### config.mk
export PLATFORM = asap7
export DESIGN_NAME = ex_operand_stage
export DESIGN_NICKNAME = d
export VERILOG_FILES = /design/src/rtl/cpu_pkg.sv /design/src/rtl/ex_operand_stage_fwd_sel.sv /design/src/rtl/ex_operand_stage.sv
export SDC_FILE = /design/constraint.sdc
export NUM_CORES = 1
export LEC_CHECK = 0
export BUFFER_PORTS_ARGS = -buffer_cell BUFx2_ASAP7_75t_R
export CAP_MARGIN = 15
export CELL_PAD_IN_SITES_DETAIL_PLACEMENT = 0
export CELL_PAD_IN_SITES_GLOBAL_PLACEMENT = 1
export CORE_MARGIN = 1.2
export CORE_UTILIZATION = 36
export CORNER = TC
export DETAILED_ROUTE_END_ITERATION = 10
export GPL_TIMING_DRIVEN = 0
export PLACE_DENSITY_LB_ADDON = 0.1
export SLEW_MARGIN = 20
export SYNTH_ARGS = -nofsm -noshare
export SYNTH_HDL_FRONTEND = slang
export SYNTH_HIERARCHICAL = 1
export SYNTH_MINIMUM_KEEP_SIZE = 0
export SYNTH_SLANG_ARGS = --single-unit
### constraint.sdc
# times in ps, capacitances in fF
create_clock -name clk -period 530 [get_ports clk]
set_clock_uncertainty 5 [all_clocks]
set_input_delay 0 -clock clk [delete_from_list [all_inputs] [get_ports clk]]
set_output_delay 0 -clock clk [all_outputs]
set_load 5 [all_outputs]
### src/rtl/cpu_pkg.sv
// -----------------------------------------------------------------------------
// cpu_pkg
// Shared CPU definitions: datapath and register-address widths plus the ALU
// function codes driven onto the ALU's ALUFun input.
// No ports (package).
// -----------------------------------------------------------------------------
package cpu_pkg;

  localparam int DW = 32;  // datapath width, equals the ALU operand width
  localparam int RW = 5;   // register-address width

  typedef logic [5:0] alufun_t;

  // Arithmetic
  localparam alufun_t ALU_ADD   = 6'b000000;
  localparam alufun_t ALU_SUB   = 6'b000001;
  // Logic
  localparam alufun_t ALU_AND   = 6'b011000;
  localparam alufun_t ALU_OR    = 6'b011110;
  localparam alufun_t ALU_XOR   = 6'b010110;
  localparam alufun_t ALU_NOR   = 6'b010001;
  localparam alufun_t ALU_PASSA = 6'b011010;
  // Shifts
  localparam alufun_t ALU_SLL   = 6'b100000;
  localparam alufun_t ALU_SRL   = 6'b100001;
  localparam alufun_t ALU_SRA   = 6'b100011;
  // Compares
  localparam alufun_t ALU_EQ    = 6'b110011;
  localparam alufun_t ALU_NEQ   = 6'b110001;
  localparam alufun_t ALU_LT    = 6'b110101;
  localparam alufun_t ALU_LEZ   = 6'b111101;
  localparam alufun_t ALU_LTZ   = 6'b111011;
  localparam alufun_t ALU_GTZ   = 6'b111111;

endpackage

### src/rtl/ex_operand_stage_fwd_sel.sv
// -----------------------------------------------------------------------------
// fwd_sel
// Picks the freshest value of one source register for the EX stage.
// EX/MEM beats MEM/WB; register 0 is never forwarded.
// Ports:
//   i_src_addr                          source register number
//   i_reg_data                          value captured from the register file
//   i_exmem_reg_write/_rd/_result       EX/MEM write-back source
//   i_memwb_reg_write/_rd/_result       MEM/WB write-back source
//   o_data                              selected operand word
// -----------------------------------------------------------------------------
module fwd_sel
  import cpu_pkg::*;
#(
  parameter int DW = cpu_pkg::DW,
  parameter int RW = cpu_pkg::RW
) (
  input  logic [RW-1:0] i_src_addr,
  input  logic [DW-1:0] i_reg_data,
  input  logic          i_exmem_reg_write,
  input  logic [RW-1:0] i_exmem_rd,
  input  logic [DW-1:0] i_exmem_result,
  input  logic          i_memwb_reg_write,
  input  logic [RW-1:0] i_memwb_rd,
  input  logic [DW-1:0] i_memwb_result,
  output logic [DW-1:0] o_data
);

  logic w_hit_exmem;
  logic w_hit_memwb;

  assign w_hit_exmem = i_exmem_reg_write && (i_exmem_rd != '0) && (i_exmem_rd == i_src_addr);
  assign w_hit_memwb = i_memwb_reg_write && (i_memwb_rd != '0) && (i_memwb_rd == i_src_addr);

  always_comb begin
    o_data = i_reg_data;
    if (w_hit_exmem) begin
      o_data = i_exmem_result;
    end else if (w_hit_memwb) begin
      o_data = i_memwb_result;
    end
  end

endmodule

### src/rtl/ex_operand_stage.sv
// -----------------------------------------------------------------------------
// ex_operand_stage
// ID/EX pipeline register plus EX operand selection for the ALU (A, B, ALUFun,
// Sign). Detects load-use hazards and inserts bubbles on hazard or flush.
//
// Build option: macro EX_FWD_EN.
//   defined   - EX/MEM and MEM/WB results are forwarded into both operands;
//               hazard_stall covers load-use only.
//   undefined - operands come straight from the captured register data;
//               hazard_stall additionally fires on any ID source that matches
//               a pending write in EX or EX/MEM.
//
// Ports:
//   clk, reset (sync, active-high), stall (freeze), flush (load bubble)
//   id_*            decoded fields of the instruction in ID
//   exmem_*, memwb_* write-back sources used for forwarding
//   alu_a, alu_b, alufun, sign   ALU inputs
//   ex_rd, ex_reg_write, ex_mem_read, ex_mem_write, ex_store_data, ex_valid
//   hazard_stall    combinational request for ID/IF to hold
// -----------------------------------------------------------------------------
module ex_operand_stage
  import cpu_pkg::*;
#(
  parameter int DW = cpu_pkg::DW,
  parameter int RW = cpu_pkg::RW
) (
  input  logic          clk,
  input  logic          reset,
  input  logic          stall,
  input  logic          flush,
  input  logic          id_valid,
  input  logic [RW-1:0] id_rs_addr,
  input  logic [RW-1:0] id_rt_addr,
  input  logic [RW-1:0] id_rd_addr,
  input  logic [DW-1:0] id_rs_data,
  input  logic [DW-1:0] id_rt_data,
  input  logic [DW-1:0] id_imm,
  input  logic [4:0]    id_shamt,
  input  logic          id_src_a_shamt,
  input  logic          id_src_b_imm,
  input  logic [5:0]    id_alufun,
  input  logic          id_sign,
  input  logic          id_reg_write,
  input  logic          id_mem_read,
  input  logic          id_mem_write,
  input  logic          exmem_reg_write,
  input  logic [RW-1:0] exmem_rd,
  input  logic [DW-1:0] exmem_result,
  input  logic          memwb_reg_write,
  input  logic [RW-1:0] memwb_rd,
  input  logic [DW-1:0] memwb_result,
  output logic [DW-1:0] alu_a,
  output logic [DW-1:0] alu_b,
  output logic [5:0]    alufun,
  output logic          sign,
  output logic [RW-1:0] ex_rd,
  output logic          ex_reg_write,
  output logic          ex_mem_read,
  output logic          ex_mem_write,
  output logic [DW-1:0] ex_store_data,
  output logic          ex_valid,
  output logic          hazard_stall
);

  // ID/EX register
  logic          r_valid;
  logic [RW-1:0] r_rs_addr;
  logic [RW-1:0] r_rt_addr;
  logic [RW-1:0] r_rd;
  logic [DW-1:0] r_rs_data;
  logic [DW-1:0] r_rt_data;
  logic [DW-1:0] r_imm;
  logic [4:0]    r_shamt;
  logic          r_src_a_shamt;
  logic          r_src_b_imm;
  alufun_t       r_alufun;
  logic          r_sign;
  logic          r_reg_write;
  logic          r_mem_read;
  logic          r_mem_write;

  logic          w_bubble;
  logic          w_ex_match;
  logic          w_load_use;
  logic [DW-1:0] w_fwd_rs;
  logic [DW-1:0] w_fwd_rt;

  // EX destination matches either ID source (register 0 is a constant).
  assign w_ex_match = (r_rd != '0) && ((r_rd == id_rs_addr) || (r_rd == id_rt_addr));
  assign w_load_use = id_valid && r_valid && r_mem_read && w_ex_match;

`ifdef EX_FWD_EN
  assign hazard_stall = w_load_use;

  fwd_sel #(.DW(DW), .RW(RW)) u_fwd_rs (
    .i_src_addr        (r_rs_addr),
    .i_reg_data        (r_rs_data),
    .i_exmem_reg_write (exmem_reg_write),
    .i_exmem_rd        (exmem_rd),
    .i_exmem_result    (exmem_result),
    .i_memwb_reg_write (memwb_reg_write),
    .i_memwb_rd        (memwb_rd),
    .i_memwb_result    (memwb_result),
    .o_data            (w_fwd_rs)
  );

  fwd_sel #(.DW(DW), .RW(RW)) u_fwd_rt (
    .i_src_addr        (r_rt_addr),
    .i_reg_data        (r_rt_data),
    .i_exmem_reg_write (exmem_reg_write),
    .i_exmem_rd        (exmem_rd),
    .i_exmem_result    (exmem_result),
    .i_memwb_reg_write (memwb_reg_write),
    .i_memwb_rd        (memwb_rd),
    .i_memwb_result    (memwb_result),
    .o_data            (w_fwd_rt)
  );
`else
  // Without forwarding, any in-flight write the register file has not yet
  // absorbed must be waited out. MEM/WB is safe: the file writes before it reads.
  logic w_exmem_match;
  logic w_unused;

  assign w_exmem_match = (exmem_rd != '0) &&
                         ((exmem_rd == id_rs_addr) || (exmem_rd == id_rt_addr));
  assign hazard_stall  = w_load_use ||
                         (id_valid && ((r_valid && r_reg_write && w_ex_match) ||
                                       (exmem_reg_write && w_exmem_match)));

  assign w_fwd_rs = r_rs_data;
  assign w_fwd_rt = r_rt_data;

  // Inputs and fields only the forwarding path consumes.
  assign w_unused = ^{exmem_result, memwb_reg_write, memwb_rd, memwb_result,
                      r_rs_addr, r_rt_addr};
`endif

  // An empty ID slot is captured as a bubble so held data stays clean.
  assign w_bubble = flush || hazard_stall || !id_valid;

  always_ff @(posedge clk) begin
    if (reset || (!stall && w_bubble)) begin
      r_valid       <= 1'b0;
      r_rs_addr     <= '0;
      r_rt_addr     <= '0;
      r_rd          <= '0;
      r_rs_data     <= '0;
      r_rt_data     <= '0;
      r_imm         <= '0;
      r_shamt       <= '0;
      r_src_a_shamt <= 1'b0;
      r_src_b_imm   <= 1'b0;
      r_alufun      <= ALU_ADD;
      r_sign        <= 1'b0;
      r_reg_write   <= 1'b0;
      r_mem_read    <= 1'b0;
      r_mem_write   <= 1'b0;
    end else if (!stall) begin
      r_valid       <= 1'b1;
      r_rs_addr     <= id_rs_addr;
      r_rt_addr     <= id_rt_addr;
      r_rd          <= id_rd_addr;
      r_rs_data     <= id_rs_data;
      r_rt_data     <= id_rt_data;
      r_imm         <= id_imm;
      r_shamt       <= id_shamt;
      r_src_a_shamt <= id_src_a_shamt;
      r_src_b_imm   <= id_src_b_imm;
      r_alufun      <= id_alufun;
      r_sign        <= id_sign;
      r_reg_write   <= id_reg_write;
      r_mem_read    <= id_mem_read;
      r_mem_write   <= id_mem_write;
    end
  end

  assign alu_a         = r_src_a_shamt ? {{(DW-5){1'b0}}, r_shamt} : w_fwd_rs;
  assign alu_b         = r_src_b_imm ? r_imm : w_fwd_rt;
  assign ex_store_data = w_fwd_rt;
  assign alufun        = r_alufun;
  assign sign          = r_sign;
  assign ex_rd         = r_rd;
  assign ex_valid      = r_valid;
  assign ex_reg_write  = r_valid && r_reg_write;
  assign ex_mem_read   = r_valid && r_mem_read;
  assign ex_mem_write  = r_valid && r_mem_write;

endmodule

# == Yosys cells after proc, flatten, opt, wreduce, memory -nomap -nowiden ==
# Index checks and enable logic that the tools add are counted.
# op_classes
n_mul,0
bitwise_logic,0
addsub,0
eq_ne,4
order_cmp,0
n_mux,2
n_reduce_logical,23
n_shift,0
div_mod_pow,0
# ops
operator,count
two-way mux 32 bit,2
== test 5 bit,4
logical AND 1 bit,12
nonzero test 5 bit,2
logical OR 1 bit,7
zero test 1 bit,2
# totals
mem_bits_rw,0
output_inout_bits,113
reg_bits,119
elab_cells,42
mem_bits_ro,0
memories,0
in_bits,209
latch_bits,0

# == Logic depth before layout (Yosys ltp) ==
# Gate-level depths: netlist of run 1.
# logic_depth
depth_word,11
ltp_mapped,7
mapped_depth_nobuf,5

# == Least setup slack after synthesis of run 1 ==
# Ideal clock, no wire load.
# synth_path
kind,register -> register
start,"register r_rd[4], in the netlist ex_rd[4]"
end,"register r_rt_data[18], in the netlist ex_store_data[18]"
setup_ps,6.4
synth_period_minus_slack_ps,301.4
path_stages_with_launch,8
arrival_time_ps,290.0
required_ps,518.6
n_path_buf,2
slack_ps,228.6
path_cell_list,DFFHQNx1 > XNOR2x2 > OR5x1 > AO221x1 > AND5x1 > BUFx2 > BUFx6f > AO32x1
# synth_via
elab_chain_cells,11
elab_cells_between_ends,14
classes_between,eq/ne (2); reduce/logical (12)
# synth_lines
item,line_no,text
"start, declared",ex_operand_stage.sv:69,logic [RW-1:0] r_rd;
"start signal, assigned",ex_operand_stage.sv:162,r_rd <= id_rd_addr;
== test 5 bit,ex_operand_stage.sv:89,assign w_ex_match = (r_rd != '0) && ((r_rd == id_rs_addr) || (r_rd == id_rt_addr));
logical OR 1 bit,ex_operand_stage.sv:89,
logical AND 1 bit (*),ex_operand_stage.sv:89,
logical AND 1 bit,ex_operand_stage.sv:127,(id_valid && ((r_valid && r_reg_write && w_ex_match) ||
logical OR 1 bit,ex_operand_stage.sv:127,
logical AND 1 bit,ex_operand_stage.sv:127,
logical OR 1 bit (*),ex_operand_stage.sv:126,assign hazard_stall = w_load_use ||
logical OR 1 bit (*) (2 in series),ex_operand_stage.sv:139,assign w_bubble = flush || hazard_stall || !id_valid;
logical AND 1 bit (*),ex_operand_stage.sv:142,if (reset || (!stall && w_bubble)) begin
logical OR 1 bit (*),ex_operand_stage.sv:142,
"end signal, assigned",ex_operand_stage.sv:164,r_rt_data <= id_rt_data;
"end, declared",ex_operand_stage.sv:71,logic [DW-1:0] r_rt_data;
# Mark *: on every way between the ends. The rest lies on a longest branch, timed or not.
# A chain may end at the register's enable or synchronous reset.

# == Worst setup path in the final report of run 1 ==
# layout_path
start,"register r_rd[4], in the netlist ex_rd[4]"
end,"register r_rt_data[25], in the netlist ex_store_data[25]"
# The elaborated chain is that of the path after synthesis.

==> out/qor.csv, run 1 <==
metric,value,unit
outcome,"finished, violations left",
violated checks,negative hold slack,
register bit total from synthesis,119,
largest net degree at the start of global routing,17,
row cnt,52,
layout cell share with drive strength beyond 1,0.6680,
combinational family with the most area after synthesis,compound AO/OA/AOI/OAI gates,
initial core utilization,0.3663,
GR Overflow Total,0,
detailed-route vias per instance,5.986,
most frequent cell after synthesis,INVx1,
endpoints failing setup,0,
global-route wire length before repair,3463,um
H-tree Lvls,4,
Setup crit start kind,register,
die width,16.62,um
Synth cell types,17,
Worst R2R End,ex_store_data[25]$_SDFFE_PP0N_,
crit path DAT,422,ps
Crit Path Max Fanout,10,
Place WS,201.5,ps
TritonCTS clock tree,done,
Seq pwr share,0.401,
vias,8069,
Internal Pwr Total,0.0005267,W
Lkg Pwr,132.5,nW
combinational group share of total power,0.185,
Die Y,16.62,um
WL M4,268,um
most frequent cells after synthesis,"INVx1 (122), DFFHQNx1 (119), AO32x1 (118)",
measured slew at the worst slew-check pin,61.40,ps
Peak VDD IR,0.002318,V
crit path from,ex_rd[4]$_SDFFE_PP0N_,
"Hold Vio Cnt, Final",90,
I/O pin cnt,322,
RSZ-0062 raised after global routing,false,
Tmin final,350.4,ps
Syn Nets,757,
DR DRC count,0,
Clk network pwr share,0.414,
worst hold slack,-17.25,ps
Port Buffers,251,
type of destination of the critical path,register,
power consumption,0.0006980,W
Routed Antenna Nets,0,
XOR/XNOR Fraction of Synth Area,0.04409,
P_sw,0.0001712,W
Compound-Gate Fraction of Synth Area,0.2483,
number of global-route vias before repair,7221,
"area leader, netlist",DFFHQNx1,
core area,198.6,um2
Reg-to-Reg Start,ex_rd[4]$_SDFFE_PP0N_,
Max Cap Violations,0,
crit path kind,reg -> reg,
first drt pass iteration count,4,
Mapped Cells,548,
sw frac,0.2453,
Area Overhead vs Synth,77.72,%
placed instance count,903,
worst path required time,602,ps
"Slew Viols, Final",0,
Min-Delay Path Class,in -> reg,
Finished Layout Cells,1348,
dominant synthesized flop cell,DFFHQNx1,
M2 WL,834,um
clock latency on the worst-skew pair,83,ps
post-route cell area,129.3,um2
die area,276.1,um2
Clock transition at path regs,15,ps
postcts setup bufs,0,
Setup WS post-layout,179.6,ps
register area share after synthesis,0.4770,
GRT Overall Usage,0.09736,
area of the mapped netlist,72.75,um2
CTS Buffer Depth,2,
DRT Wirelength,2457,um
Synth warnings,32,
Rel. slew slack,0.8081,
fin crit share,0.6611,
simple-gate portion of the synthesized area,0.09519,
Synth async-reset ratio,0,
Placed Area,94.08,um2
Synth area leaders,"DFFHQNx1 (48%), AO32x1 (19%), INVx1 (7.3%)",
Adder-Cell Fraction of Synth Area,0,
Power per Cell Area,5399,mW/mm2
Root Buffer,BUFx4,
reg-to-reg setup timing slack,180,ps
average wire per standard cell,1.823,um
R2R depth,8,
f_max,2854,MHz
top cell type's share of synthesized area,0.4770,
Syn Area/Cell,0.1328,um2
clock net sink count,119,
WL M3,1218,um
ANT cells,0,
DR iter-0 viols,102,
Routability Congestion,0.5660,
Num CTS Buffers,17,
Detailed Place HPWL,1682,um
Filler cells,1117,
nets,1442,
worst setup path end,ex_store_data[25]$_SDFFE_PP0N_,
total negative slack,0,ps
-- metrics by stage --
step                  util  hold WS [ps]
floorplan                -         1.951
global placement    0.4736         18.58
detailed placement  0.4736         18.80
CTS                 0.5680        -69.16
global route        0.6509        -20.78
finish              0.6509        -17.25
-- final cells by class --
type | count | area (um2) | share of cell area
flip-flops and latches | 119 | 34.70 | 0.2684
multi-input cells | 257 | 28.20 | 0.2181
clock buffers | 25 | 4.564 | 0.03530
inverters | 122 | 5.336 | 0.04127
plain buffers | 50 | 4.520 | 0.03496
repair buffers | 666 | 48.55 | 0.3755
well taps | 104 | 3.033 | 0.02346
clock inverters | 5 | 0.3937 | 0.003045
-- critical path: stages (launching register included) --
cell and delay [ps]:
DFFHQNx1 67, XNOR2x2 42, OR5x1 46, AO221x1 37, AND5x1 31, BUFx2 34
BUFx6f 27, AO32x1 31, BUFx2 19
-- what timing repair did --
item | 4_1_cts | 5_1_grt
gates resized for setup | 0 | 0
hold endpoints to repair | 119 | 119
hold buffers | 189 | 226
-- state kept, by name (all words and copies together), names as in the netlist --
register       count
sign               1
r_imm             32
r_mem_read         1
r_shamt            5
r_reg_write        1
r_mem_write        1
r_src_b_imm        1
r_src_a_shamt      1
ex_valid           1
alufun             6
ex_rd              5
ex_store_data     32
r_rs_data         32
-- logic make-up after synthesis --
kind of cell | Yosys count
compound gates | 160
xor+xnor | 20
buf+inv | 172
flops | 119
simple gates | 77
-- power groups by stage --
stage / Sequential [W] / Clock (W) / Combinational [W]
floorplan: 0.000288 / 0 / 0.0000518
CTS: 0.000280 / 0.000291 / 0.000104
finish: 0.000280 / 0.000289 / 0.000129
detailed placement: 0.000288 / 0 / 0.0000850
global route: 0.000280 / 0.000300 / 0.000135
global placement: 0.000288 / 0 / 0.0000843
-- worst min path at each step --
stage | from | to | cells past startpoint
after floorplan | id_rt_data[28] | ex_store_data[28]$_SDFFE_PP0N_ | 1
after global placement | id_alufun[3] | alufun[3]$_SDFFE_PP0N_ | 2
after detailed placement | id_imm[14] | r_imm[14]$_SDFFE_PP0N_ | 2
after CTS | id_rt_data[17] | ex_store_data[17]$_SDFFE_PP0N_ | 2
after global routing | id_rt_data[19] | ex_store_data[19]$_SDFFE_PP0N_ | 5
final | id_rs_data[29] | r_rs_data[29]$_SDFFE_PP0N_ | 5
-- metal layers --
metal | vias up | share of wire | global-route usage
M7 | - | 0 | 0
M2 | 4123 | 0.34 | 0.1854
M6 | 0 | 0 | 0
M3 | 516 | 0.50 | 0.1952
M4 | 161 | 0.11 | 0.05357
M5 | 0 | 0.055 | 0.04321
M1 | 3269 | - | -
-- cell usage in the layout (no fill, tap or decap), types with 10 or more instances in the layout --
cell type / n
DFFHQNx1: 119
XNOR2x2: 10
BUFx6f: 12
AND2x2: 28
BUFx10: 19
NAND2x1: 38
INVx1: 122
OA21x2: 37
BUFx2: 704
XOR2x2: 10
AO32x1: 118
Note: power is estimated with default switching activity, not from simulation.
==> inputs of run 2 (changes only) <==
--- a/config.mk
+++ b/config.mk
@@ -10,7 +10,7 @@
 export CELL_PAD_IN_SITES_DETAIL_PLACEMENT = 0
 export CELL_PAD_IN_SITES_GLOBAL_PLACEMENT = 1
 export CORE_MARGIN = 1.2
-export CORE_UTILIZATION = 36
+export CORE_UTILIZATION = 31
 export CORNER = TC
 export DETAILED_ROUTE_END_ITERATION = 10
 export GPL_TIMING_DRIVEN = 0
==> constraint.sdc (replaced) <==
# times in ps, capacitances in fF
create_clock -name clk -period 280 [get_ports clk]
set_clock_uncertainty 5 [all_clocks]
set_input_delay 0 -clock clk [delete_from_list [all_inputs] [get_ports clk]]
set_output_delay 0 -clock clk [all_outputs]
set_load 5 [all_outputs]
==> run 2 against run 1 <==
The flow finishes with violations (negative hold slack, negative setup slack). Via count is 1.6% higher. Power is 100% higher. Core utilization is 7.2 points lower. Clock power is 110% higher. Sequential power is 89% higher. Combinational power is 110% higher. Final area is 3.0% higher. Critical path depth is 1 lower. Global-route usage is 1.1 points lower. Worst hold slack worse by 16 ps. Critical path type unchanged.
==> out/qor.csv, run 2 (synthesis gave the netlist of run 1 again) <==
metric,value,unit,change
Tmin final,323.4,ps,was 350.4 ps
Storage cell area,34.70,um2,unchanged
WL M4,254,um,was 268 um
Root Buffer,BUFx4,,unchanged
Max Cap Violations,0,,unchanged
crit path DAT,394,ps,was 422 ps
number of global-route vias before repair,7064,,was 7221
f_max,3092,MHz,was 2854 MHz
Clock transition at path regs,16,ps,was 15 ps
reg-to-reg setup timing slack,-43,ps,was 180 ps
cell family with most CP delay,simple AND/OR/NAND/NOR gates,,was buffers and inverters
violated checks,"negative hold slack, negative setup slack",,was negative hold slack
R2R depth,7,,was 8
Routed Antenna Nets,0,,unchanged
initial core utilization,0.3160,,was 0.3663
die width,17.72,um,was 16.62 um
Multi-input gate area,28.37,um2,was 28.20 um2
post-route cell area,133.2,um2,was 129.3 um2
crit path kind,reg -> reg,,unchanged
endpoints failing setup,120,,was 0
fin crit share,1.155,,was 0.6611
type of destination of the critical path,register,,unchanged
Rel. slew slack,0.8132,,was 0.8081
measured slew at the worst slew-check pin,59.78,ps,was 61.40 ps
Filler cells,1236,,was 1117
DR DRC count,0,,unchanged
Num CTS Buffers,17,,unchanged
Worst R2R End,alufun[1]$_SDFFE_PP0N_,,was ex_store_data[25]$_SDFFE_PP0N_
Routability Congestion,0.5358,,was 0.5660
Die Y,17.72,um,was 16.62 um
outcome,"finished, violations left",,unchanged
Place WS,-38.64,ps,was 201.5 ps
"Hold Vio Cnt, Final",63,,was 90
Placed Area,94.33,um2,was 94.08 um2
row cnt,56,,was 52
ANT cells,0,,unchanged
die area,314.0,um2,was 276.1 um2
I/O pin cnt,322,,unchanged
Reg-to-Reg Start,ex_rd[4]$_SDFFE_PP0N_,,unchanged
clock net sink count,119,,unchanged
clock latency on the worst-skew pair,83,ps,about the same
Crit Path Max Fanout,10,,unchanged
"Slew Viols, Final",0,,unchanged
first drt pass iteration count,4,,unchanged
layout cell share with drive strength beyond 1,0.6730,,was 0.6680
Detailed Place HPWL,1774,um,was 1682 um
DR iter-0 viols,101,,was 102
crit-path max cell delay,66,ps,was 67 ps
nets,1456,,was 1442
WL M3,1263,um,was 1218 um
worst hold slack,-33.59,ps,was -17.25 ps
CP Cell Sequence,XNOR2x2 > OR5x1 > AO221x1 > AND5x2 > BUFx6f > BUFx12f > AO32x1,,was XNOR2x2 > OR5x1 > AO221x1 > AND5x1 > BUFx2 > BUFx6f > AO32x1 > BUFx2
Port Buffers,251,,unchanged
average wire per standard cell,1.864,um,was 1.823 um
M2 WL,906,um,was 834 um
global-route wire length before repair,3508,um,was 3463 um
detailed-route vias per instance,5.977,,was 5.986
Lkg Pwr,133.6,nW,was 132.5 nW
Setup crit start kind,register,,unchanged
core area,230.2,um2,was 198.6 um2
vias,8201,,was 8069
TritonCTS clock tree,done,,unchanged
CP Depth,7,,was 8
Peak VDD IR,0.003615,V,was 0.002318 V
crit path from,ex_rd[4]$_SDFFE_PP0N_,,unchanged
worst path required time,350,ps,was 602 ps
GR Overflow Total,0,,unchanged
CTS Buffer Depth,2,,unchanged
RSZ-0062 raised after global routing,true,,was false
Setup WS post-layout,-43.41,ps,was 179.6 ps
Min-Delay Path Class,in -> reg,,unchanged
worst setup path end,alufun[1]$_SDFFE_PP0N_,,was ex_store_data[25]$_SDFFE_PP0N_
"most common cell after layout, fill and taps aside",BUFx2,,unchanged
H-tree Lvls,4,,unchanged
largest net degree at the start of global routing,17,,unchanged
WP buf/inv,2,,was 3
"commonest cells after routing, fill and taps aside","BUFx2 (700), INVx1 (122), DFFHQNx1 (119)",,"was BUFx2 (704), INVx1 (122), DFFHQNx1 (119)"
GRT Overall Usage,0.08685,,was 0.09736
Power per Cell Area,10630,mW/mm2,was 5399 mW/mm2
Critical-path top delay cell,DFFHQNx1,,unchanged
DRT Wirelength,2557,um,was 2457 um
Area Overhead vs Synth,83.11,%,was 77.72%
## run 2: layout make-up
cell class | count | area share
clock buffer | 22 | 0.03655
buffer | 50 | 0.04181
multi-input combinational | 257 | 0.2130
tap | 112 | 0.02452
sequential | 119 | 0.2605
clock inverter | 10 | 0.008537
inverter | 122 | 0.04006
timing repair buffer | 680 | 0.3751
## run 2: how the worst min path moves through the flow
stage                    from                              to  slack (ps)  cells past startpoint
2_1_floorplan  id_rt_data[28]  ex_store_data[28]$_SDFFE_PP0N_           2                      1
3_3_place_gp     id_alufun[4]          alufun[4]$_SDFFE_PP0N_          19                      2
3_5_place_dp    id_rd_addr[0]           ex_rd[0]$_SDFFE_PP0N_          19                      2
4_1_cts        id_rt_data[29]  ex_store_data[29]$_SDFFE_PP0N_         -69                      2
5_1_grt         id_rs_data[0]       r_rs_data[0]$_SDFFE_PP0N_         -38                      4
6_report           id_imm[20]          r_imm[20]$_SDFFE_PP0N_         -34                      4
## run 2: where the power goes
| part | internal, W | leakage [nW] | total (W) | switching, W |
|---|---|---|---|---|
| combinational | 0.000156 | 98.9 | 0.000266 | 0.000110 |
| sequential | 0.000523 | 26.2 | 0.000529 | 0.00000631 |
| clock | 0.000385 | 8.50 | 0.000621 | 0.000236 |
| total | 0.00106 | 134 | 0.00142 | 0.000352 |
## run 2: worst min-delay path: cells and delay by family
family,cells,cell delay [ps]
compound gates,1,18
buf+inv,3,49
## run 2: what timing repair did
| action | in CTS | in global routing |
|---|---|---|
| endpoints found under the hold margin | 119 | 119 |
| pin swaps | 0 | 1 |
| setup endpoints to repair | 157 | 165 |
| cloned | 0 | 1 |
| resized for setup | 9 | 20 |
| hold buffers | 190 | 229 |
| setup buffers | 0 | 9 |
## run 2: routing by layer
metal / share of wire / vias to the layer above / GRT usage
M3: 0.49 / 489 / 0.1760
M6: 0 / 0 / 0
M1: - / 3299 / -
M4: 0.099 / 150 / 0.04208
M5: 0.052 / 2 / 0.03532
M7: 0 / - / 0
M2: 0.35 / 4261 / 0.1714
## run 2: stage by stage
step	util	TNS (ps)	hold WS [ps]	instances	power, W
after floorplan	-	-1502	1.951	548	0.0006426
after global placement	0.4097	-4010	18.58	911	0.0007063
after detailed placement	0.4097	-4103	18.86	911	0.0007074
after CTS	0.4968	-4847	-68.95	1133	0.001365
after global routing	0.5786	-5676	-37.59	1372	0.001451
final	0.5786	-4737	-33.59	1372	0.001416
==> inputs of run 3 (changes only) <==
--- a/config.mk
+++ b/config.mk
@@ -14,6 +14,7 @@
 export CORNER = TC
 export DETAILED_ROUTE_END_ITERATION = 10
 export GPL_TIMING_DRIVEN = 0
+export MAX_ROUTING_LAYER = M5
 export PLACE_DENSITY_LB_ADDON = 0.1
 export SLEW_MARGIN = 20
 export SYNTH_ARGS = -nofsm -noshare
==> run 3 against run 2 <==
Flip-flop and latch count is the same. Count of clock-buffer cells in the layout unchanged. Global-route usage is 2.6 points higher. Worst hold slack improved by 0.55 ps. Critical endpoint is now r_rs_data[31]$_SDFFE_PP0N_. Sequential share of layout area grew 0.068 points. The flow still finishes with violations (negative hold slack, negative setup slack). Combinational power hardly changed. Largest cell class unchanged. Fmax down 0.52%. Power is essentially flat. Setup slack worse by 1.7 ps. Via count shrank 1.0%. Cell count is 0.29% lower.
==> out/qor.csv, run 3 (synthesis gave the netlist of run 1 again) <==
metric,value,unit,change
detailed-route vias per instance,5.933,,was 5.977
"Slew Viols, Final",0,,unchanged
H-tree Lvls,4,,unchanged
GR Overflow Total,0,,unchanged
Crit Path Max Fanout,10,,unchanged
Lkg Pwr,132.8,nW,was 133.6 nW
vias,8116,,was 8201
total negative slack,-4878,ps,was -4737 ps
die width,17.72,um,unchanged
Tmin final,325.1,ps,was 323.4 ps
Area Overhead vs Synth,82.63,%,was 83.11%
WP buf/inv,2,,unchanged
CP Cell Sequence,XNOR2x2 > OR5x1 > AO221x1 > AND5x2 > BUFx6f > BUFx12f > AO32x1,,unchanged
fin crit share,1.161,,was 1.155
crit path DAT,395,ps,was 394 ps
Setup crit start kind,register,,unchanged
Max Cap Violations,0,,unchanged
WL M4,249,um,was 254 um
crit-path max cell delay,66,ps,about the same
"Hold Vio Cnt, Final",63,,unchanged
clock latency on the worst-skew pair,83,ps,about the same
Die Y,17.72,um,unchanged
Util after Layout,0.5771,,was 0.5786
I/O pin cnt,322,,unchanged
DR iter-0 viols,115,,was 101
worst path required time,350,ps,about the same
number of global-route vias before repair,7047,,was 7064
RSZ-0062 raised after global routing,true,,unchanged
Power per Cell Area,10650,mW/mm2,was 10630 mW/mm2
M2 WL,912,um,was 906 um
Rel. slew slack,0.8132,,about the same
layout cell share with drive strength beyond 1,0.6720,,was 0.6730
core area,230.2,um2,unchanged
Routed Antenna Nets,0,,unchanged
Critical-path top delay cell,DFFHQNx1,,unchanged
type of destination of the critical path,register,,unchanged
average wire per standard cell,1.868,um,was 1.864 um
row cnt,56,,unchanged
Clock transition at path regs,15,ps,was 16 ps
Seq pwr share,0.374,,about the same
DR DRC count,0,,unchanged
violated checks,"negative hold slack, negative setup slack",,unchanged
Port Buffers,251,,unchanged
GRT Overall Usage,0.1129,,was 0.08685
Detailed Place HPWL,1774,um,unchanged
Peak VDD IR,0.003513,V,was 0.003615 V
CTS Buffer Depth,2,,unchanged
endpoints failing setup,120,,unchanged
f_max,3076,MHz,was 3092 MHz
outcome,"finished, violations left",,unchanged
combinational group share of total power,0.188,,about the same
clock net sink count,119,,unchanged
Clk network pwr share,0.438,,about the same
die area,314.0,um2,unchanged
Num CTS Buffers,17,,unchanged
DRT Wirelength,2556,um,was 2557 um
"most common cell after layout, fill and taps aside",BUFx2,,unchanged
worst hold slack,-33.04,ps,was -33.59 ps
P_sw,0.0003518,W,was 0.0003524 W
measured slew at the worst slew-check pin,59.78,ps,about the same
Internal Pwr Total,0.001063,W,was 0.001064 W
Routability Congestion,0.5716,,was 0.5358
ANT cells,0,,unchanged
cell family with most CP delay,simple AND/OR/NAND/NOR gates,,unchanged
WL M3,1263,um,unchanged
Min-Delay Path Class,in -> reg,,unchanged
largest net degree at the start of global routing,17,,unchanged
initial core utilization,0.3160,,unchanged
global-route wire length before repair,3499,um,was 3508 um
first drt pass iteration count,4,,unchanged
Root Buffer,BUFx4,,unchanged
sw frac,0.2486,,was 0.2488
crit path kind,reg -> reg,,unchanged
Setup WS post-layout,-45.12,ps,was -43.41 ps
nets,1452,,was 1456
"commonest cells after routing, fill and taps aside","BUFx2 (700), INVx1 (122), DFFHQNx1 (119)",,unchanged
TritonCTS clock tree,done,,unchanged
-- run 3: cell types whose count changed in the layout (fill, tap and decap cells not counted), sizes merged --
cell  before  now
BUF      752  748
-- run 3: per-layer routing --
metal | track usage | share of wire
M7 | - | 0
M6 | - | 0
M5 | 0.03506 | 0.051
M4 | 0.04110 | 0.097
M3 | 0.1765 | 0.49
M2 | 0.1711 | 0.36
-- run 3: path summary, 6_finish.rpt --
kind	from	end	slack, ps	cells past startpoint
worst max-delay path	ex_rd[4]$_SDFFE_PP0N_	r_rs_data[31]$_SDFFE_PP0N_	-45	7
worst min-delay path	id_rt_data[27]	ex_store_data[27]$_SDFFE_PP0N_	-33	4
worst max register to register	ex_rd[4]$_SDFFE_PP0N_	r_rs_data[31]$_SDFFE_PP0N_	-45	7
worst min register to register	r_rs_data[16]$_SDFFE_PP0N_	r_rs_data[16]$_SDFFE_PP0N_	62	2
-- run 3: power by group through the flow --
stage / clock network [W] / logic, W / registers, W
floorplan: 0 / 0.0000981 / 0.000544
global placement: 0 / 0.000161 / 0.000545
detailed placement: 0 / 0.000162 / 0.000545
CTS: 0.000627 / 0.000207 / 0.000530
global route: 0.000644 / 0.000277 / 0.000529
finish: 0.000620 / 0.000266 / 0.000530
-- run 3: what timing repair did --
item | in CTS | in global routing
endpoints found under the setup margin | 158 | 165
cloned | 0 | 1
resized for setup | 9 | 20
pin swaps | 0 | 1
hold buffers | 190 | 229
hold endpoints to repair | 119 | 119
setup buffers | 0 | 5
-- run 3: cell type report --
cell class	instances	area (um2)
fill	1222	97.38
multi-input combinational	257	28.37
clock buffer	22	4.870
buffer	50	5.570
sequential	119	34.70
tap	112	3.266
clock inverter	10	1.137
timing repair buffer	676	49.62
inverter	122	5.336
-- run 3: metrics by stage --
step / worst slack [ps] / total power, W / hold slack (ps) / cell area [um2] / instances
finish: -45.12 / 0.001415 / -33.04 / 132.9 / 1368
CTS: -44.86 / 0.001365 / -68.99 / 114.4 / 1133
global route: -52.50 / 0.001450 / -37.51 / 132.9 / 1368
detailed placement: -38.71 / 0.0007074 / 18.87 / 94.33 / 911
global placement: -37.69 / 0.0007063 / 18.59 / 94.33 / 911
floorplan: -13.95 / 0.0006426 / 1.951 / 72.77 / 548
-- run 3: worst min-delay path, delay by kind of cell --
family	cells	cell delay [ps]
AO/OA/AOI/OAI	1	18
buffers and inverters	3	49
